[src/rtl/fetch_mem_arbiter_if.sv]
// Fetch/debug/memory bus bundle for fetch_mem_arbiter.
// slave: arbiter side. master: requesters plus memory.
interface fetch_mem_arbiter_if #(
  parameter int AW = 20
);
  logic          fetch_req;
  logic [AW-1:0] fetch_addr;
  logic          fetch_gnt;
  logic [15:0]   fetch_data;
  logic          fetch_valid;
  logic          flush;
  logic          dbg_req;
  logic          dbg_we;
  logic [AW-1:0] dbg_addr;
  logic [15:0]   dbg_wdata;
  logic          dbg_gnt;
  logic [15:0]   dbg_rdata;
  logic          dbg_valid;
  logic [AW-1:0] mem_addr;
  logic          mem_we;
  logic [15:0]   mem_wdata;
  logic [15:0]   mem_rdata;
  logic          busy;

  modport slave (
    input  fetch_req, fetch_addr, flush,
    input  dbg_req, dbg_we, dbg_addr, dbg_wdata,
    input  mem_rdata,
    output fetch_gnt, fetch_data, fetch_valid,
    output dbg_gnt, dbg_rdata, dbg_valid,
    output mem_addr, mem_we, mem_wdata, busy
  );

  modport master (
    output fetch_req, fetch_addr, flush,
    output dbg_req, dbg_we, dbg_addr, dbg_wdata,
    output mem_rdata,
    input  fetch_gnt, fetch_data, fetch_valid,
    input  dbg_gnt, dbg_rdata, dbg_valid,
    input  mem_addr, mem_we, mem_wdata, busy
  );
endinterface

[src/rtl/fetch_mem_arbiter.sv]
// Single-port memory arbiter: fetch reads vs debug reads/writes.
// Ports: clock, reset (sync, active-low), bus (fetch_mem_arbiter_if.slave).
// Debug wins; define FETCH_STARVE_GUARD_EN to let fetch in after
// STARVE_LIMIT consecutive debug grants while fetch is waiting.
module fetch_mem_arbiter #(
  parameter int STARVE_LIMIT = 8,
  parameter int AW           = 20
) (
  input logic                clock,
  input logic                reset,
  fetch_mem_arbiter_if.slave bus
);

  if (STARVE_LIMIT < 1 || STARVE_LIMIT > 255) begin : g_limit_chk
    $error("STARVE_LIMIT must be 1..255");
  end

  typedef enum logic [1:0] {
    IDLE,
    FETCH,
    DBG_RD,
    DBG_WR
  } owner_t;

  owner_t        owner_q, owner_d;
  logic          kill_q, kill_d;
  logic [AW-1:0] addr_q, addr_d;
  logic [15:0]   fdat_q, fdat_d;
  logic [15:0]   ddat_q, ddat_d;

  logic          starve_hit;
  logic          fg, dg;
  logic          fv, dv;
  logic          we;
  logic [AW-1:0] maddr;
  logic [15:0]   wdat, fdat, ddat;

`ifdef FETCH_STARVE_GUARD_EN
  localparam logic [7:0] LIMIT = 8'(STARVE_LIMIT);

  logic [7:0] starve_q, starve_d;

  assign starve_hit = bus.fetch_req
                   && (starve_q == LIMIT);

  always_comb begin
    starve_d = starve_q;
    if (!bus.fetch_req || fg)
      starve_d = '0;
    else if (dg && starve_q < LIMIT)
      starve_d = starve_q + 8'd1;
  end

  always_ff @(posedge clock) begin
    if (!reset)
      starve_q <= '0;
    else
      starve_q <= starve_d;
  end
`else
  assign starve_hit = 1'b0;
`endif

  always_comb begin
    fg = 1'b0;
    dg = 1'b0;
    priority case (1'b1)
      !reset:        ;
      starve_hit:    fg = 1'b1;
      bus.dbg_req:   dg = 1'b1;
      bus.fetch_req: fg = 1'b1;
      default:       ;
    endcase
  end

  always_comb begin
    owner_d = IDLE;
    kill_d  = 1'b0;
    maddr   = addr_q;
    we      = 1'b0;
    wdat    = '0;
    if (fg) begin
      owner_d = FETCH;
      kill_d  = bus.flush;
      maddr   = bus.fetch_addr;
    end else if (dg) begin
      owner_d = bus.dbg_we ? DBG_WR : DBG_RD;
      maddr   = bus.dbg_addr;
      we      = bus.dbg_we;
      wdat    = bus.dbg_wdata;
    end
    addr_d = maddr;

    // Returns arrive the cycle after the grant;
    // a fetch is dropped if flush hit either cycle.
    fv   = 1'b0;
    dv   = 1'b0;
    fdat = fdat_q;
    ddat = ddat_q;
    if (reset) begin
      unique case (owner_q)
        FETCH: begin
          if (!kill_q && !bus.flush) begin
            fv   = 1'b1;
            fdat = bus.mem_rdata;
          end
        end
        DBG_RD: begin
          dv   = 1'b1;
          ddat = bus.mem_rdata;
        end
        DBG_WR: begin
          dv   = 1'b1;
          ddat = '0;
        end
        default: ;
      endcase
    end
    fdat_d = fdat;
    ddat_d = ddat;
  end

  always_ff @(posedge clock) begin
    if (!reset) begin
      owner_q <= IDLE;
      kill_q  <= 1'b0;
      addr_q  <= '0;
      fdat_q  <= '0;
      ddat_q  <= '0;
    end else begin
      owner_q <= owner_d;
      kill_q  <= kill_d;
      addr_q  <= addr_d;
      fdat_q  <= fdat_d;
      ddat_q  <= ddat_d;
    end
  end

  assign bus.fetch_gnt   = fg;
  assign bus.dbg_gnt     = dg;
  assign bus.mem_addr    = maddr;
  assign bus.mem_we      = we;
  assign bus.mem_wdata   = wdat;
  assign bus.fetch_valid = fv;
  assign bus.fetch_data  = fdat;
  assign bus.dbg_valid   = dv;
  assign bus.dbg_rdata   = ddat;
  assign bus.busy        = (owner_q != IDLE);

endmodule

[src/flat_wrapper.sv]
// flat-port wrapper written by rule: the top's interface ports become plain ports
module fetch_mem_arbiter_flat 
#(
  parameter int STARVE_LIMIT = 8,
  parameter int AW           = 20
)
  (clock, reset, bus_fetch_req, bus_fetch_addr, bus_flush, bus_dbg_req, bus_dbg_we, bus_dbg_addr, bus_dbg_wdata, bus_mem_rdata, bus_fetch_gnt, bus_fetch_data, bus_fetch_valid, bus_dbg_gnt, bus_dbg_rdata, bus_dbg_valid, bus_mem_addr, bus_mem_we, bus_mem_wdata, bus_busy);
  fetch_mem_arbiter_if #(.AW(AW)) bus_i ();
  input logic clock;
  input logic reset;
  input wire logic [$bits(bus_i.fetch_req)-1:0] bus_fetch_req;
  input wire logic [$bits(bus_i.fetch_addr)-1:0] bus_fetch_addr;
  input wire logic [$bits(bus_i.flush)-1:0] bus_flush;
  input wire logic [$bits(bus_i.dbg_req)-1:0] bus_dbg_req;
  input wire logic [$bits(bus_i.dbg_we)-1:0] bus_dbg_we;
  input wire logic [$bits(bus_i.dbg_addr)-1:0] bus_dbg_addr;
  input wire logic [$bits(bus_i.dbg_wdata)-1:0] bus_dbg_wdata;
  input wire logic [$bits(bus_i.mem_rdata)-1:0] bus_mem_rdata;
  output wire logic [$bits(bus_i.fetch_gnt)-1:0] bus_fetch_gnt;
  output wire logic [$bits(bus_i.fetch_data)-1:0] bus_fetch_data;
  output wire logic [$bits(bus_i.fetch_valid)-1:0] bus_fetch_valid;
  output wire logic [$bits(bus_i.dbg_gnt)-1:0] bus_dbg_gnt;
  output wire logic [$bits(bus_i.dbg_rdata)-1:0] bus_dbg_rdata;
  output wire logic [$bits(bus_i.dbg_valid)-1:0] bus_dbg_valid;
  output wire logic [$bits(bus_i.mem_addr)-1:0] bus_mem_addr;
  output wire logic [$bits(bus_i.mem_we)-1:0] bus_mem_we;
  output wire logic [$bits(bus_i.mem_wdata)-1:0] bus_mem_wdata;
  output wire logic [$bits(bus_i.busy)-1:0] bus_busy;
  assign bus_i.fetch_req = bus_fetch_req;
  assign bus_i.fetch_addr = bus_fetch_addr;
  assign bus_i.flush = bus_flush;
  assign bus_i.dbg_req = bus_dbg_req;
  assign bus_i.dbg_we = bus_dbg_we;
  assign bus_i.dbg_addr = bus_dbg_addr;
  assign bus_i.dbg_wdata = bus_dbg_wdata;
  assign bus_i.mem_rdata = bus_mem_rdata;
  assign bus_fetch_gnt = bus_i.fetch_gnt;
  assign bus_fetch_data = bus_i.fetch_data;
  assign bus_fetch_valid = bus_i.fetch_valid;
  assign bus_dbg_gnt = bus_i.dbg_gnt;
  assign bus_dbg_rdata = bus_i.dbg_rdata;
  assign bus_dbg_valid = bus_i.dbg_valid;
  assign bus_mem_addr = bus_i.mem_addr;
  assign bus_mem_we = bus_i.mem_we;
  assign bus_mem_wdata = bus_i.mem_wdata;
  assign bus_busy = bus_i.busy;
  fetch_mem_arbiter #(.STARVE_LIMIT(STARVE_LIMIT), .AW(AW)) u_core (.clock(clock), .reset(reset), .bus(bus_i));
endmodule
[config.mk]
export PLATFORM = ihp-sg13g2
export DESIGN_NAME = fetch_mem_arbiter_flat
export DESIGN_NICKNAME = d
export VERILOG_FILES = /design/src/rtl/fetch_mem_arbiter_if.sv /design/src/rtl/fetch_mem_arbiter.sv /design/src/flat_wrapper.sv
export SDC_FILE = /design/constraint.sdc
export NUM_CORES = 1
export LEC_CHECK = 0
export BUFFER_PORTS_ARGS = -buffer_cell sg13g2_buf_2
export CORE_MARGIN = 25
export CORE_UTILIZATION = 40
export CTS_BUF_LIST = sg13g2_buf_8
export DETAILED_ROUTE_END_ITERATION = 8
export GPL_ROUTABILITY_DRIVEN = 0
export GPL_TIMING_DRIVEN = 1
export PLACE_DENSITY = 0.73
export REMOVE_ABC_BUFFERS = 1
export SLEW_MARGIN = 20
export SYNTH_ARGS = -nofsm -noshare
export SYNTH_HDL_FRONTEND = slang
export SYNTH_SLANG_ARGS = --single-unit
[constraint.sdc]
create_clock -name clock -period 2.4 [get_ports clock]
set_clock_uncertainty 0.2 [all_clocks]
set_input_delay 0 -clock clock [delete_from_list [all_inputs] [get_ports clock]]
set_output_delay 0 -clock clock [all_outputs]
set_load 0.005 [all_outputs]
* After elaboration in Yosys (flattened, before gate mapping)
Index checks and enable logic that the tools add are counted.
** Storage, ports and cells
- Register bits after elaboration :: 55
- Latch bits :: 0
- Bits in writable memories :: 0
- ROM bits :: 0
- Bits of input ports :: 78
- Memories kept :: 0
** Cells by class
- Add/subtract/negate cells :: 0
- $mul :: 0
- Div/mod/pow operators :: 0
- $lt $le $gt $ge :: 0
- Equality and inequality tests :: 3
- Shift-type cells :: 0
- Mux-type cells :: 24
- Bitwise gates (word level) :: 2
- Reduce and logical (&&, ||, !) cells :: 7
** Operator list (number)
- 16-bit two-way mux :: 6
- 20-bit two-way mux :: 2
- 16-bit case mux with 2 select lines :: 1
- 1-bit two-way mux :: 15
- 2-bit equality test (second input constant) :: 2
- 3-bit OR reduction :: 1
- 2-bit by 1-bit equality test with 1-bit output (second input constant) :: 1
- 1-bit logical NOT :: 2
- 1-bit NOT :: 2
- 2-bit AND reduction :: 1
- 2-bit nonzero test :: 1
- 2-bit OR reduction :: 1
- 1-bit logical AND :: 1

* Depth between registers and ports, before layout
Gate-level depths: netlist of run 1.
- Depth in word-level cells :: 5
- Depth in mapped cells :: 7

* Worst setup path before layout of run 1
No wires, ideal clock.
- Path kind :: register -> register
- Start point :: reg u_core.owner_q[0]
- End point :: reg u_core.fdat_q[10]
- Library setup time :: 126 ps
- Data arrival time :: 744 ps
- Data required time :: 2074 ps
- Path slack :: 1330 ps
- Stages on the path, launching flop included :: 7
- Buffers on the path :: 3
- Path through :: dfrbpq_1 buf_8 nor2b_2 buf_8 buf_1 nand3_1 a21oi_1
** Between the ends
- Cells in the longest elaborated chain, start to end :: 3
** RTL lines
- start: declaration :: line fetch_mem_arbiter.sv:25 : owner_t owner_q, owner_d;
- start signal: assignment :: line fetch_mem_arbiter.sv:131 : owner_q <= owner_d;
- 2-bit by 1-bit equality test with 1-bit output :: line fetch_mem_arbiter.sv:101 : unique case (owner_q)
- 16-bit two-way mux :: line fetch_mem_arbiter.sv:101
- 16-bit two-way mux :: line fetch_mem_arbiter.sv:100 : if (reset) begin
- end signal: assignment :: line fetch_mem_arbiter.sv:134 : fdat_q <= fdat_d;
- end: declaration :: line fetch_mem_arbiter.sv:28 : logic [15:0] fdat_q, fdat_d;
Every way passes these cells.
A chain may end at the register's enable or synchronous reset.

* Worst setup path after layout of run 1
- Start point :: in reset
- End point :: reg u_core.addr_q[11]
** Between the ends
- Cells in the longest elaborated chain, start to end :: 3
- Elaborated cells between the ends (all ways) :: 4
- Classes of those cells :: mux: 4
** RTL lines
- start: declaration :: line flat_wrapper.sv:10 : input logic reset;
- 1-bit two-way mux :: line fetch_mem_arbiter.sv:67 : priority case (1'b1)
- 20-bit two-way mux :: line fetch_mem_arbiter.sv:86 : end else if (dg) begin
- 20-bit two-way mux :: line fetch_mem_arbiter.sv:82 : if (fg) begin
- end signal: assignment :: line fetch_mem_arbiter.sv:133 : addr_q <= addr_d;
- end: declaration :: line fetch_mem_arbiter.sv:27 : logic [AW-1:0] addr_q, addr_d;
Parallel ways exist; a longest one is shown, timed or not.

==> results of run 1 <==
-- power breakdown --
| group | internal [µW] | switching (µW) | total, µW |
|---|---|---|---|
| combinational | 232 | 185 | 417 |
| clock | 277 | 211 | 489 |
| sequential | 1290 | 17.1 | 1310 |
-- routing by layer --
layer | vias up | wire length (µm) | part of all wire
Metal1 | 2130 | - | -
Metal2 | 1834 | 9870 | 0.53
Metal3 | 129 | 7980 | 0.43
Metal4 | 0 | 605 | 0.033
Metal5 | - | 0 | 0
-- layout by cell type, fill, tap and decap left out, drive strengths merged --
cell | synthesis | routed
and2 | 19 | 19
a21oi | 52 | 52
nand3 | 17 | 17
tiehi | 1 | 55
nand2b | 74 | 74
nand3b | 16 | 16
inv | 25 | 26
nor2 | 2 | 2
nor2b | 2 | 2
nand2 | 37 | 37
dfrbpq | 55 | 55
or2 | 2 | 2
mux2 | 16 | 16
dlygate4sd3 | 0 | 78
buf | 44 | 213
a22oi | 21 | 21
o21ai | 73 | 73
-- synthesized netlist by cell type, drive strengths merged --
master,count
nand2b,74
and2,19
mux2,16
tiehi,1
a22oi,21
buf,44
or2,2
nor2b,2
nand2,37
nor2,2
dfrbpq,55
nand3,17
inv,25
nand3b,16
a21oi,52
o21ai,73
-- final cells by class --
| cell class | count | area, µm² | area share |
|---|---|---|---|
| Multi-Input combinational cell | 331 | 3180 | 0.329 |
| Clock buffer | 9 | 212 | 0.0220 |
| Tie cell | 55 | 399 | 0.0413 |
| Inverter | 25 | 136 | 0.0141 |
| Timing Repair Buffer | 282 | 3030 | 0.314 |
| Clock inverter | 1 | 5.44 | 0.000564 |
| Sequential cell | 55 | 2690 | 0.279 |
-- kinds of logic after synthesis --
family | Yosys count | share of synthesized area
compound gates | 146 | 0.212
buf+inv | 69 | 0.0852
flops | 55 | 0.419
mux | 16 | 0.0452
other cells | 1 | 0.00113
simple gates | 169 | 0.238
-- sequential cells by signal, summed over array words and instances (netlist names) --
signal          cells
u_core.ddat_q      16
u_core.fdat_q      16
u_core.owner_q      2
u_core.kill_q       1
u_core.addr_q      20
-- what timing repair did --
| action | in CTS | in global routing |
|---|---|---|
| endpoints found under the hold margin | 67 | 0 |
| hold buffers | 78 | 0 |
| gates resized for setup | 0 | 0 |
-- stage by stage --
step / instances / power [µW] / utilization
final: 758 / 2220 / 0.613
after CTS: 758 / 2220 / 0.613
after global routing: 758 / 2300 / 0.613
after global placement: 670 / 1640 / 0.518
after floorplan: 466 / 1470 / -
after detailed placement: 670 / 1650 / 0.518
-- how the worst max path moves through the flow --
stage | from | end | slack (ns) | cells after the start
global placement | u_core.owner_q[1] | bus_fetch_data[3] | 1.05 | 5
finish | reset | u_core.addr_q[11] | 0.47 | 10
CTS | reset | u_core.addr_q[11] | 0.52 | 10
floorplan | u_core.owner_q[0] | bus_fetch_data[0] | 0.59 | 3
global route | reset | u_core.addr_q[13] | 0.37 | 10
detailed placement | u_core.owner_q[1] | u_core.fdat_q[1] | 0.98 | 6
-- worst max-delay path, cell delays in order --
cell and delay [ns]:
sg13g2_dlygate4sd3_1 0.36, sg13g2_buf_2 0.11, sg13g2_buf_1 0.13, sg13g2_buf_1 0.15
sg13g2_buf_1 0.15, sg13g2_buf_1 0.16, sg13g2_buf_1 0.19, sg13g2_nand2_1 0.09
sg13g2_a21oi_1 0.08, sg13g2_dlygate4sd3_1 0.37
==> impl_results.html, run 1 <==
<table>
<tr><th>Metric</th><th>Value</th></tr>
<tr><th colspan="2">Status</th></tr>
<tr><td>Result of the run</td><td>completed</td></tr>
<tr><th colspan="2">Die</th></tr>
<tr><td>Core Footprint</td><td>15700 µm²</td></tr>
<tr><td>Die area</td><td>about 31000 µm²</td></tr>
<tr><td>Number of tap cells added at floorplan</td><td>0</td></tr>
<tr><td>Ports placed on the boundary</td><td>roughly 150</td></tr>
<tr><td>Starting density of the core</td><td>0.408</td></tr>
<tr><td>Die width</td><td>between 150 and 200 µm</td></tr>
<tr><td>Site row count</td><td>33</td></tr>
<tr><td>Vertical die dimension</td><td>177 µm</td></tr>
<tr><th colspan="2">Route</th></tr>
<tr><td>Overall via count from detail_route</td><td>4093</td></tr>
<tr><td>Iteration-0 DRC count of the detailed router</td><td>236</td></tr>
<tr><td>Avg WL per Cell</td><td>24.4 µm</td></tr>
<tr><td>Wirelength, routed</td><td>between 15000 and 20000 µm</td></tr>
<tr><td>Average vias per placed instance</td><td>roughly 5.4</td></tr>
<tr><td>Drt first pass iters</td><td>4</td></tr>
<tr><td>Drt drc</td><td>0</td></tr>
<tr><td>Antenna Violating Nets Remaining</td><td>0</td></tr>
<tr><th colspan="2">Yosys</th></tr>
<tr><td>Cell taking the most area after synthesis</td><td>sg13g2_dfrbpq_1</td></tr>
<tr><td>Distinct cells, synth</td><td>22</td></tr>
<tr><td>Share of the yosys chip area belonging to registers</td><td>0.419</td></tr>
<tr><td>Synthesized area divided by synthesized cell count</td><td>14.1 µm²</td></tr>
<tr><td>Number of warnings issued by yosys</td><td>1</td></tr>
<tr><td>Number of synthesized register bits</td><td>55</td></tr>
<tr><td>Cell area after synthesis</td><td>about 6400 µm²</td></tr>
<tr><td>Instance count of the mapped netlist</td><td>around 460</td></tr>
<tr><td>Leading post-synthesis cells by cell area</td><td>sg13g2_dfrbpq_1, sg13g2_nand2b_1, sg13g2_o21ai_1, sg13g2_a21oi_1, sg13g2_mux2_1</td></tr>
<tr><td>Area share of the largest cell type after synthesis</td><td>0.419</td></tr>
<tr><th colspan="2">Timing</th></tr>
<tr><td>Measured slew at the worst slew-check pin</td><td>0.341 ns</td></tr>
<tr><td>Unrepaired setup endpoints after global routing</td><td>no</td></tr>
<tr><td>Hold_ws</td><td>0.00116 ns</td></tr>
<tr><td>Max Slew Vio Count</td><td>0</td></tr>
<tr><td>Max-fanout violation count</td><td>0</td></tr>
<tr><td>Setup-violating endpoint count in the final report</td><td>0</td></tr>
<tr><td>Relative slew slack</td><td>0.864</td></tr>
<tr><td>Min cycle time layout</td><td>between 1.5 and 2 ns</td></tr>
<tr><td>Worst setup slack after layout</td><td>0.467 ns</td></tr>
<tr><td>Maximum operating frequency</td><td>517 MHz</td></tr>
<tr><td>Setup Total Neg Slack</td><td>0 ns</td></tr>
<tr><td>Post-route clock period utilization</td><td>0.806</td></tr>
<tr><td>Hold Fails Final Rpt</td><td>0</td></tr>
<tr><th colspan="2">Worst setup path</th></tr>
<tr><td>Cell depth of the worst flop-to-flop path</td><td>6</td></tr>
<tr><td>Register-to-register setup slack</td><td>0.79 ns</td></tr>
<tr><td>Endpoint of the lowest-slack register-to-register path</td><td>u_core.fdat_q[11]</td></tr>
<tr><td>R2r startpoint</td><td>u_core.owner_q[1]</td></tr>
<tr><td>Largest fanout of any net on the critical path</td><td>8</td></tr>
<tr><td>Kind of capture point of the worst setup path</td><td>register</td></tr>
<tr><td>Worst EP required</td><td>2.26 ns</td></tr>
<tr><td>Crit path launch type</td><td>input pin</td></tr>
<tr><td>Signal arrival time at the worst endpoint</td><td>1.79 ns</td></tr>
<tr><td>Startpoint-to-endpoint class of the critical path</td><td>input pin to register</td></tr>
<tr><th colspan="2">Clock network</th></tr>
<tr><td>Later-pin clock latency in the skew report</td><td>roughly 0.17 ns</td></tr>
<tr><td>H-tree lvl count</td><td>3</td></tr>
<tr><td>Maximum clock path buffer count</td><td>2</td></tr>
<tr><td># Post-CTS Setup Buffers</td><td>0</td></tr>
<tr><td>Cell at the root of the clock tree</td><td>sg13g2_buf_8</td></tr>
<tr><td>Number of clock buffers inserted by TritonCTS</td><td>9</td></tr>
<tr><td>Clock transition at the register clock pins on the worst setup and hold paths after CTS</td><td>0.03 ns</td></tr>
<tr><td>Clock tree from TritonCTS</td><td>done</td></tr>
<tr><td>Clock tree sinks</td><td>55</td></tr>
<tr><th colspan="2">Placement</th></tr>
<tr><td>Cell area reported after detailed placement</td><td>8160 µm²</td></tr>
<tr><td>DPL Wire Length</td><td>roughly 14000 µm</td></tr>
<tr><td>Number of buffer cells added on primary ports</td><td>151</td></tr>
<tr><td>Worst-case setup slack after placement</td><td>0.977 ns</td></tr>
<tr><th colspan="2">GRT</th></tr>
<tr><td>Metal4 track utilization from global routing</td><td>0</td></tr>
<tr><td>Pin count of the biggest net entering global routing</td><td>9</td></tr>
<tr><td>First-pass GRT wire length</td><td>28100 µm</td></tr>
<tr><td>Total global routing track utilization</td><td>0.0782</td></tr>
<tr><td>Via count of the first global-routing pass</td><td>~4200</td></tr>
<tr><td>Metal2 track utilization from global routing</td><td>0.200</td></tr>
<tr><td>Number of antenna violations at the first check in global routing</td><td>0</td></tr>
<tr><td>Remaining global-route overflow</td><td>0</td></tr>
<tr><td>Layer carrying the most global-route usage</td><td>Metal2</td></tr>
<tr><td>Global routing Metal3 resource utilization</td><td>0.121</td></tr>
<tr><th colspan="2">Layout</th></tr>
<tr><td>Area delta synth-&gt;final</td><td>50.2%</td></tr>
<tr><td># nets final</td><td>between 800 and 900</td></tr>
<tr><td>Final instance area</td><td>9660 µm²</td></tr>
<tr><td>Diode count</td><td>0</td></tr>
<tr><td>Total of fill cells in the finished design</td><td>~860</td></tr>
<tr><td>Share of final-layout standard cells stronger than drive strength 1</td><td>0.214</td></tr>
<tr><th colspan="2">Min path</th></tr>
<tr><td>Worst Hold Path EP</td><td>bus_mem_wdata[14]</td></tr>
<tr><td>Worst hold path startpoint</td><td>bus_dbg_wdata[14]</td></tr>
<tr><td>Min-Delay Path Class</td><td>input pin to output port</td></tr>
<tr><td>Hold path cells</td><td>3</td></tr>
<tr><th colspan="2">Power</th></tr>
<tr><td>Total power per unit cell area</td><td>229 nW/µm²</td></tr>
<tr><td>Leakage component of the power</td><td>between 0.4 and 0.5 µW</td></tr>
<tr><td>Peak supply drop</td><td>4.78 mV</td></tr>
<tr><th colspan="2">Job</th></tr>
<tr><td>Number of maximum-capacitance violations</td><td>0</td></tr>
</table>
No activity file was read; power rests on OpenSTA's default activity.
==> inputs of run 2 (changes only) <==
==> constraint.sdc (replaced) <==
create_clock -name clock -period 1.9 [get_ports clock]
set_clock_uncertainty 0.2 [all_clocks]
set_input_delay 0 -clock clock [delete_from_list [all_inputs] [get_ports clock]]
set_output_delay 0 -clock clock [all_outputs]
set_load 0.005 [all_outputs]
==> run 2 against run 1 <==
The flow now finishes with violations (negative hold slack). Final cell count increased by 0.13%. Sequential power up 26%. Die area unchanged. Register-to-register slack got worse by 0.20 ns. Count of clock-buffer cells in the layout unchanged. Power is 27% higher. Via count increased by 2.2%. Wire length rose by 1.2%. Sequential share of layout area increased by 0.058 points. Largest power group unchanged.
==> impl_results.html, run 2 (same netlist as run 1, synthesis figures left out) <==
<table>
<tr><th>Metric</th><th>Value</th></tr>
<tr><th colspan="2">Status</th></tr>
<tr><td>Result of the run</td><td>complete, but fails checks (was completed)</td></tr>
<tr><td>Violations in the final reports</td><td>negative hold slack</td></tr>
<tr><th colspan="2">Clock network</th></tr>
<tr><td>Later-pin clock latency in the skew report</td><td>0.17 ns (about the same)</td></tr>
<tr><td>CTS Hold Bufs</td><td>75 (was 78)</td></tr>
<tr><td>Count of instances resized after the clock tree is built</td><td>0 (unchanged)</td></tr>
<tr><td>Cell at the root of the clock tree</td><td>sg13g2_buf_8 (unchanged)</td></tr>
<tr><td>Clock tree from TritonCTS</td><td>done (unchanged)</td></tr>
<tr><td>Clock transition at the register clock pins on the worst setup and hold paths after CTS</td><td>0.03 ns (about the same)</td></tr>
<tr><td>Maximum clock path buffer count</td><td>2 (unchanged)</td></tr>
<tr><td># Post-CTS Setup Buffers</td><td>0 (unchanged)</td></tr>
<tr><td>Clock tree sinks</td><td>55 (unchanged)</td></tr>
<tr><td>H-tree lvl count</td><td>3 (unchanged)</td></tr>
<tr><td>Number of clock buffers inserted by TritonCTS</td><td>9 (unchanged)</td></tr>
<tr><th colspan="2">Timing</th></tr>
<tr><td>Max Slew Vio Count</td><td>0 (unchanged)</td></tr>
<tr><td>Setup-violating endpoint count in the final report</td><td>0 (unchanged)</td></tr>
<tr><td>Relative slew slack</td><td>0.870 (was 0.864)</td></tr>
<tr><td>Max-fanout violation count</td><td>0 (unchanged)</td></tr>
<tr><td>Unrepaired setup endpoints after global routing</td><td>no (unchanged)</td></tr>
<tr><td>Min cycle time layout</td><td>1.66 ns</td></tr>
<tr><td>Maximum operating frequency</td><td>603 MHz</td></tr>
<tr><td>Measured slew at the worst slew-check pin</td><td>0.325 ns (was 0.341 ns)</td></tr>
<tr><td>Post-route clock period utilization</td><td>0.873</td></tr>
<tr><td>Hold Fails Final Rpt</td><td>1 (was 0)</td></tr>
<tr><td>Hold_ws</td><td>-0.000664 ns (was 0.00116 ns)</td></tr>
<tr><td>Setup Total Neg Slack</td><td>0 ns (unchanged)</td></tr>
<tr><th colspan="2">GRT</th></tr>
<tr><td>Number of antenna violations at the first check in global routing</td><td>0 (unchanged)</td></tr>
<tr><td>Via count of the first global-routing pass</td><td>4212 (was 4169)</td></tr>
<tr><td>First-pass GRT wire length</td><td>28600 µm (was 28100 µm)</td></tr>
<tr><td>Remaining global-route overflow</td><td>0 (unchanged)</td></tr>
<tr><td>Pin count of the biggest net entering global routing</td><td>9 (unchanged)</td></tr>
<tr><td>Total global routing track utilization</td><td>0.0795 (was 0.0782)</td></tr>
<tr><th colspan="2">Die</th></tr>
<tr><td>Number of tap cells added at floorplan</td><td>0 (unchanged)</td></tr>
<tr><td>Die area</td><td>31300 µm² (unchanged)</td></tr>
<tr><td>Vertical die dimension</td><td>177 µm (unchanged)</td></tr>
<tr><td>Starting density of the core</td><td>0.408 (unchanged)</td></tr>
<tr><td>Core Footprint</td><td>15700 µm² (unchanged)</td></tr>
<tr><td>Ports placed on the boundary</td><td>152 (unchanged)</td></tr>
<tr><td>Site row count</td><td>33 (unchanged)</td></tr>
<tr><td>Die width</td><td>177 µm (unchanged)</td></tr>
<tr><th colspan="2">Route</th></tr>
<tr><td>Average vias per placed instance</td><td>5.51 (was 5.40)</td></tr>
<tr><td>Antenna Violating Nets Remaining</td><td>0 (unchanged)</td></tr>
<tr><td>Avg WL per Cell</td><td>24.6 µm (was 24.4 µm)</td></tr>
<tr><td>Iteration-0 DRC count of the detailed router</td><td>206 (was 236)</td></tr>
<tr><td>Drt drc</td><td>0 (unchanged)</td></tr>
<tr><td>Overall via count from detail_route</td><td>4184 (was 4093)</td></tr>
<tr><td>Wirelength, routed</td><td>18700 µm (was 18500 µm)</td></tr>
<tr><td>Drt first pass iters</td><td>5 (was 4)</td></tr>
<tr><th colspan="2">Power</th></tr>
<tr><td>Total power</td><td>2810 µW (was 2220 µW)</td></tr>
<tr><td>Leakage component of the power</td><td>0.453 µW (was 0.450 µW)</td></tr>
<tr><td>Peak supply drop</td><td>4.31 mV (was 4.78 mV)</td></tr>
<tr><td>Total power per unit cell area</td><td>291 nW/µm² (was 229 nW/µm²)</td></tr>
<tr><th colspan="2">Worst setup path</th></tr>
<tr><td>Kind of capture point of the worst setup path</td><td>register (unchanged)</td></tr>
<tr><td>Crit path launch type</td><td>input pin (unchanged)</td></tr>
<tr><td>Endpoint of the lowest-slack register-to-register path</td><td>u_core.ddat_q[6] (was u_core.fdat_q[11])</td></tr>
<tr><td>Register-to-register setup slack</td><td>0.59 ns (was 0.79 ns)</td></tr>
<tr><td>Signal arrival time at the worst endpoint</td><td>1.51 ns (was 1.79 ns)</td></tr>
<tr><td>Startpoint-to-endpoint class of the critical path</td><td>input pin to register (unchanged)</td></tr>
<tr><td>Largest fanout of any net on the critical path</td><td>8 (unchanged)</td></tr>
<tr><td>Launching instance or port of the critical path</td><td>reset (unchanged)</td></tr>
<tr><td>R2r startpoint</td><td>u_core.owner_q[1] (unchanged)</td></tr>
<tr><td>Cell depth of the worst flop-to-flop path</td><td>5 (was 6)</td></tr>
<tr><td>Worst EP required</td><td>1.76 ns (was 2.26 ns)</td></tr>
<tr><td>CP Capture Point</td><td>u_core.addr_q[3] (was u_core.addr_q[11])</td></tr>
<tr><th colspan="2">Placement</th></tr>
<tr><td>DPL Wire Length</td><td>14600 µm (was 14400 µm)</td></tr>
<tr><td>Number of buffer cells added on primary ports</td><td>151 (unchanged)</td></tr>
<tr><th colspan="2">Layout</th></tr>
<tr><td>Max reg flops</td><td>20 (unchanged)</td></tr>
<tr><td># nets final</td><td>838 (was 837)</td></tr>
<tr><td>Top Registers</td><td>u_core.addr_q (20), u_core.ddat_q (16), u_core.fdat_q (16) (unchanged)</td></tr>
<tr><td>Leading cell types in the layout, fill and taps excluded</td><td>sg13g2_buf_2, sg13g2_dlygate4sd3_1, sg13g2_nand2b_1 (unchanged)</td></tr>
<tr><td>Most common cell after layout, fill and taps aside</td><td>sg13g2_buf_2 (unchanged)</td></tr>
<tr><td>Area delta synth-&gt;final</td><td>49.9% (was 50.2%)</td></tr>
<tr><td>Share of final-layout standard cells stronger than drive strength 1</td><td>0.213 (was 0.214)</td></tr>
<tr><td>Diode count</td><td>0 (unchanged)</td></tr>
<tr><td>Top register by number of flip-flops</td><td>u_core.addr_q (unchanged)</td></tr>
<tr><th colspan="2">Min path</th></tr>
<tr><td>Worst hold path startpoint</td><td>bus_dbg_wdata[6] (was bus_dbg_wdata[14])</td></tr>
<tr><td>Min-Delay Path Class</td><td>input pin to output port (unchanged)</td></tr>
<tr><th colspan="2">Job</th></tr>
<tr><td>Number of maximum-capacitance violations</td><td>0 (unchanged)</td></tr>
</table>
==> run 2: final cells by class <==
type                       count  area [µm²]
clock inverter                 1        5.44
multi-input combinational    331        3180
inverter                      25         136
sequential                    55        2690
fill                         845        6110
timing repair buffer         283        3010
tie                           55         399
clock buffer                   9         212
==> run 2: how the worst min path moves through the flow <==
| stage | to | slack, ns | depth (start not counted) |
|---|---|---|---|
| floorplan | bus_mem_addr[0] | -0.16 | 1 |
| global placement | u_core.kill_q | -0.03 | 2 |
| detailed placement | u_core.kill_q | -0.02 | 2 |
| CTS | bus_mem_wdata[6] | 0.003 | 3 |
| global route | bus_mem_wdata[11] | 0.01 | 3 |
| finish | bus_mem_wdata[6] | -0.0007 | 3 |
==> run 2: metrics by stage <==
stage                     utilization  setup slack, ns  area, µm²  hold slack, ns  instances
final                           0.612            0.242       9640       -0.000664        759
after global routing            0.612            0.156       9640         0.00971        759
after CTS                       0.612            0.291       9640         0.00260        759
after detailed placement        0.520            0.538       8190         -0.0206        674
after global placement          0.520            0.563       8190         -0.0251        674
after floorplan                     -           0.0939       6410          -0.156        466
==> run 2: critical path, stage by stage <==
cell                  delay (ns)
sg13g2_dlygate4sd3_1        0.35
sg13g2_buf_2                0.12
sg13g2_buf_1                0.13
sg13g2_buf_1                0.15
sg13g2_buf_1                0.19
sg13g2_nand2_1              0.10
sg13g2_a21oi_1              0.09
sg13g2_dlygate4sd3_1        0.38
==> run 2: power by group <==
group | internal [µW] | switching [µW]
clock | 351 | 276
combinational | 292 | 236
sequential | 1630 | 21.4
total | 2270 | 533
==> run 2: per-layer routing <==
layer | vias to the layer above | GRT usage | wire length (µm)
Metal1 | 2134 | - | -
Metal2 | 1894 | 0.202 | 9790
Metal3 | 156 | 0.123 | 8090
Metal4 | 0 | 0.00158 | 795
Metal5 | - | 0 | 0
==> inputs of run 3 (changes only) <==
--- a/config.mk
+++ b/config.mk
@@ -6,6 +6,7 @@
 export NUM_CORES = 1
 export LEC_CHECK = 0
 export BUFFER_PORTS_ARGS = -buffer_cell sg13g2_buf_2
+export CAP_MARGIN = 20
 export CORE_MARGIN = 25
 export CORE_UTILIZATION = 40
 export CTS_BUF_LIST = sg13g2_buf_8
==> constraint.sdc (replaced) <==
create_clock -name clock -period 1.9 [get_ports clock]
set_clock_uncertainty 0.2 [all_clocks]
set_input_delay 0 -clock clock [delete_from_list [all_inputs] [get_ports clock]]
set_output_delay 0 -clock clock [all_outputs]
set_load 0.02 [all_outputs]
==> run 3 against run 2 <==
The flow now finishes without violations. Hold slack better by 0.012 ns. Wire length is 3.8% lower. Clock power down 2%. Setup slack got worse by 0.10 ns. Non-clock buffer count shrank 12. Critical path depth grew 1. Utilization fell by 1.3 points. Cell area down 2.1%. Sequential power about the same. Via count fell by 4.0%.
==> impl_results.html, run 3 (same netlist as run 1, synthesis figures left out) <==
<table>
<tr><th>Metric</th><th>Value</th></tr>
<tr><th colspan="2">Status</th></tr>
<tr><td>Result of the run</td><td>completed (was complete, but fails checks)</td></tr>
<tr><th colspan="2">Route</th></tr>
<tr><td>Iteration-0 DRC count of the detailed router</td><td>175 (was 206)</td></tr>
<tr><td>Drt first pass iters</td><td>4 (was 5)</td></tr>
<tr><td>Overall via count from detail_route</td><td>4015 (was 4184)</td></tr>
<tr><td>Antenna Violating Nets Remaining</td><td>0 (unchanged)</td></tr>
<tr><td>Drt drc</td><td>0 (unchanged)</td></tr>
<tr><td>Wirelength, routed</td><td>18000 µm (was 18700 µm)</td></tr>
<tr><td>Avg WL per Cell</td><td>24.1 µm (was 24.6 µm)</td></tr>
<tr><td>Average vias per placed instance</td><td>5.37 (was 5.51)</td></tr>
<tr><th colspan="2">Worst setup path</th></tr>
<tr><td>Kind of capture point of the worst setup path</td><td>register (unchanged)</td></tr>
<tr><td>R2r startpoint</td><td>u_core.owner_q[1] (unchanged)</td></tr>
<tr><td>Cell with the largest stage delay on the worst path</td><td>sg13g2_dlygate4sd3_1 (unchanged)</td></tr>
<tr><td>Register-to-register setup slack</td><td>0.26 ns (was 0.59 ns)</td></tr>
<tr><td>Largest fanout of any net on the critical path</td><td>8 (unchanged)</td></tr>
<tr><td>Max stage delay on crit path</td><td>0.38 ns (about the same)</td></tr>
<tr><td>Endpoint of the lowest-slack register-to-register path</td><td>u_core.fdat_q[7] (was u_core.ddat_q[6])</td></tr>
<tr><td>Most prevalent standard cell on the critical path</td><td>sg13g2_buf_1 (unchanged)</td></tr>
<tr><td>Launching instance or port of the critical path</td><td>reset (unchanged)</td></tr>
<tr><td>Cell depth of the worst flop-to-flop path</td><td>6 (was 5)</td></tr>
<tr><td>Worst EP required</td><td>1.76 ns (about the same)</td></tr>
<tr><td>Chain of cells forming the critical path</td><td>dlygate4sd3_1 -&gt; buf_2 -&gt; buf_1 -&gt; buf_1 -&gt; buf_1 -&gt; buf_2 -&gt; nand2_1 -&gt; a21oi_1 -&gt; dlygate4sd3_1 (was dlygate4sd3_1 -&gt; buf_2 -&gt; buf_1 -&gt; buf_1 -&gt; buf_1 -&gt; nand2_1 -&gt; a21oi_1 -&gt; dlygate4sd3_1)</td></tr>
<tr><td>CP Capture Point</td><td>u_core.addr_q[16] (was u_core.addr_q[3])</td></tr>
<tr><td>Crit path launch type</td><td>input pin (unchanged)</td></tr>
<tr><td>Signal arrival time at the worst endpoint</td><td>1.61 ns (was 1.51 ns)</td></tr>
<tr><td>Startpoint-to-endpoint class of the critical path</td><td>input pin to register (unchanged)</td></tr>
<tr><th colspan="2">Placement</th></tr>
<tr><td>DPL Wire Length</td><td>14500 µm (was 14600 µm)</td></tr>
<tr><td>Placed Instances</td><td>675 (was 674)</td></tr>
<tr><td>Number of buffer cells added on primary ports</td><td>151 (unchanged)</td></tr>
<tr><td>Cell area reported after detailed placement</td><td>8200 µm² (was 8190 µm²)</td></tr>
<tr><th colspan="2">Layout</th></tr>
<tr><td>Multi-input gate area in the final layout</td><td>3180 µm² (unchanged)</td></tr>
<tr><td>Most common cell after layout, fill and taps aside</td><td>sg13g2_buf_2 (unchanged)</td></tr>
<tr><td>Top register by number of flip-flops</td><td>u_core.addr_q (unchanged)</td></tr>
<tr><td>Total of fill cells in the finished design</td><td>868 (was 845)</td></tr>
<tr><td>Leading cell types in the layout, fill and taps excluded</td><td>sg13g2_buf_2, sg13g2_nand2b_1, sg13g2_o21ai_1 (was sg13g2_buf_2, sg13g2_dlygate4sd3_1, sg13g2_nand2b_1)</td></tr>
<tr><td>Max reg flops</td><td>20 (unchanged)</td></tr>
<tr><td>Diode count</td><td>0 (unchanged)</td></tr>
<tr><td>Non-Filler Instances</td><td>747 (was 759)</td></tr>
<tr><td># nets final</td><td>826 (was 838)</td></tr>
<tr><td>Area delta synth-&gt;final</td><td>46.7% (was 49.9%)</td></tr>
<tr><td>Final instance area</td><td>9430 µm² (was 9640 µm²)</td></tr>
<tr><td>Register cell area after layout</td><td>2690 µm² (unchanged)</td></tr>
<tr><td>Top Registers</td><td>u_core.addr_q (20), u_core.ddat_q (16), u_core.fdat_q (16) (unchanged)</td></tr>
<tr><td>Share of final-layout standard cells stronger than drive strength 1</td><td>0.218 (was 0.213)</td></tr>
<tr><td>Final standard cell utilization of the core</td><td>0.599 (was 0.612)</td></tr>
<tr><th colspan="2">GRT</th></tr>
<tr><td>Total global routing track utilization</td><td>0.0772 (was 0.0795)</td></tr>
<tr><td>Remaining global-route overflow</td><td>0 (unchanged)</td></tr>
<tr><td>First-pass GRT wire length</td><td>27800 µm (was 28600 µm)</td></tr>
<tr><td>Pin count of the biggest net entering global routing</td><td>9 (unchanged)</td></tr>
<tr><td>Number of antenna violations at the first check in global routing</td><td>0 (unchanged)</td></tr>
<tr><td>Via count of the first global-routing pass</td><td>4117 (was 4212)</td></tr>
<tr><th colspan="2">Power</th></tr>
<tr><td>Part of the power in registers</td><td>0.584 (was 0.589)</td></tr>
<tr><td>Total power</td><td>2830 µW (was 2810 µW)</td></tr>
<tr><td>Peak supply drop</td><td>5.48 mV (was 4.31 mV)</td></tr>
<tr><td>Total power per unit cell area</td><td>300 nW/µm² (was 291 nW/µm²)</td></tr>
<tr><td>Leakage component of the power</td><td>0.456 µW (was 0.453 µW)</td></tr>
<tr><td>Clock group share of total power</td><td>0.218 (was 0.223)</td></tr>
<tr><td>Sw Share</td><td>0.200 (was 0.190)</td></tr>
<tr><td>Switching pwr</td><td>566 µW (was 533 µW)</td></tr>
<tr><td>Comb pwr share</td><td>0.198 (was 0.188)</td></tr>
<tr><td>Internal power</td><td>2260 µW (was 2270 µW)</td></tr>
<tr><th colspan="2">Clock network</th></tr>
<tr><td>Maximum clock path buffer count</td><td>2 (unchanged)</td></tr>
<tr><td>Clock tree sinks</td><td>55 (unchanged)</td></tr>
<tr><td>Cell at the root of the clock tree</td><td>sg13g2_buf_8 (unchanged)</td></tr>
<tr><td>Clock tree from TritonCTS</td><td>done (unchanged)</td></tr>
<tr><td>Clock transition at the register clock pins on the worst setup and hold paths after CTS</td><td>0.03 ns (about the same)</td></tr>
<tr><td>H-tree lvl count</td><td>3 (unchanged)</td></tr>
<tr><td>Number of clock buffers inserted by TritonCTS</td><td>9 (unchanged)</td></tr>
<tr><td>Later-pin clock latency in the skew report</td><td>0.17 ns (about the same)</td></tr>
<tr><th colspan="2">Timing</th></tr>
<tr><td>Unrepaired setup endpoints after global routing</td><td>no (unchanged)</td></tr>
<tr><td>Min cycle time layout</td><td>1.76 ns (was 1.66 ns)</td></tr>
<tr><td>Maximum operating frequency</td><td>569 MHz (was 603 MHz)</td></tr>
<tr><td>Post-route clock period utilization</td><td>0.926 (was 0.873)</td></tr>
<tr><td>Max-fanout violation count</td><td>0 (unchanged)</td></tr>
<tr><td>Max Slew Vio Count</td><td>0 (unchanged)</td></tr>
<tr><td>Setup Total Neg Slack</td><td>0 ns (unchanged)</td></tr>
<tr><td>Measured slew at the worst slew-check pin</td><td>0.249 ns (was 0.325 ns)</td></tr>
<tr><td>Relative slew slack</td><td>0.901 (was 0.870)</td></tr>
<tr><td>Hold Fails Final Rpt</td><td>0 (was 1)</td></tr>
<tr><td>Setup-violating endpoint count in the final report</td><td>0 (unchanged)</td></tr>
<tr><th colspan="2">Die</th></tr>
<tr><td>Site row count</td><td>33 (unchanged)</td></tr>
<tr><td>Ports placed on the boundary</td><td>152 (unchanged)</td></tr>
<tr><td>Number of tap cells added at floorplan</td><td>0 (unchanged)</td></tr>
<tr><td>Starting density of the core</td><td>0.408 (unchanged)</td></tr>
<tr><td>Vertical die dimension</td><td>177 µm (unchanged)</td></tr>
<tr><td>Die area</td><td>31300 µm² (unchanged)</td></tr>
<tr><td>Core Footprint</td><td>15700 µm² (unchanged)</td></tr>
<tr><td>Die width</td><td>177 µm (unchanged)</td></tr>
<tr><th colspan="2">Min path</th></tr>
<tr><td>Hold path cells</td><td>3 (unchanged)</td></tr>
<tr><td>Min-Delay Path Class</td><td>input pin to output port (unchanged)</td></tr>
<tr><th colspan="2">Job</th></tr>
<tr><td>Number of maximum-capacitance violations</td><td>0 (unchanged)</td></tr>
</table>
run 3: cell count changes in the layout (fill, tap and decap cells not counted), sizes merged:
cell,before,now
buf,217,218
dlygate4sd3,75,62
run 3: per-layer routing:
metal / vias up / GRT usage / wire, µm
Metal2: 1812 / 0.192 / 9660
Metal5: - / 0 / 0
Metal3: 84 / 0.123 / 7870
Metal4: 2 / 0.00201 / 434
Metal1: 2117 / - / -
run 3: worst min path at each step:
stage | start | end | slack, ns
6_report | bus_dbg_wdata[9] | bus_mem_wdata[9] | 0.01
5_1_grt | bus_dbg_wdata[11] | bus_mem_wdata[11] | 0.02
4_1_cts | bus_dbg_wdata[10] | bus_mem_wdata[10] | 0.01
3_5_place_dp | bus_flush | u_core.kill_q | -0.02
3_3_place_gp | bus_flush | u_core.kill_q | -0.03
2_1_floorplan | reset | u_core.addr_q[0] | -0.12
run 3: through the flow:
step,setup slack (ns),hold WS [ns]
after global routing,0.0481,0.0159
after detailed placement,0.409,-0.0239
after CTS,0.143,0.0128
after global placement,0.506,-0.0289
after floorplan,0.0416,-0.118
final,0.141,0.0112
run 3: worst max-delay path: cells and delay by family:
kind	cells	cell delay (ns)
AO/OA/AOI/OAI	1	0.07
buffers and inverters	7	1.47
AND/OR/NAND/NOR	1	0.06
run 3: area by class of cell:
cell class                 instances  area share
clock buffer                       9      0.0225
clock inverter                     1    0.000577
inverter                          25      0.0144
multi-input combinational        331       0.337
sequential                        55       0.286
tie                               55      0.0423
timing repair buffer             271       0.297
run 3: repair_timing:
action                                 4_1_cts  5_1_grt
hold buffers                                62        0
setup buffers                                0        0
resized for setup                            0        1
endpoints found under the hold margin       54        0
setup endpoints to repair                    0        1
run 3: power by group through the flow:
stage                     logic (µW)  clock network (µW)  registers [µW]
after CTS                        556                 634            1650
after floorplan                  242                   0            1670
final                            560                 615            1650
after global routing             615                 670            1660
after global placement           460                   0            1670
after detailed placement         469                   0            1670
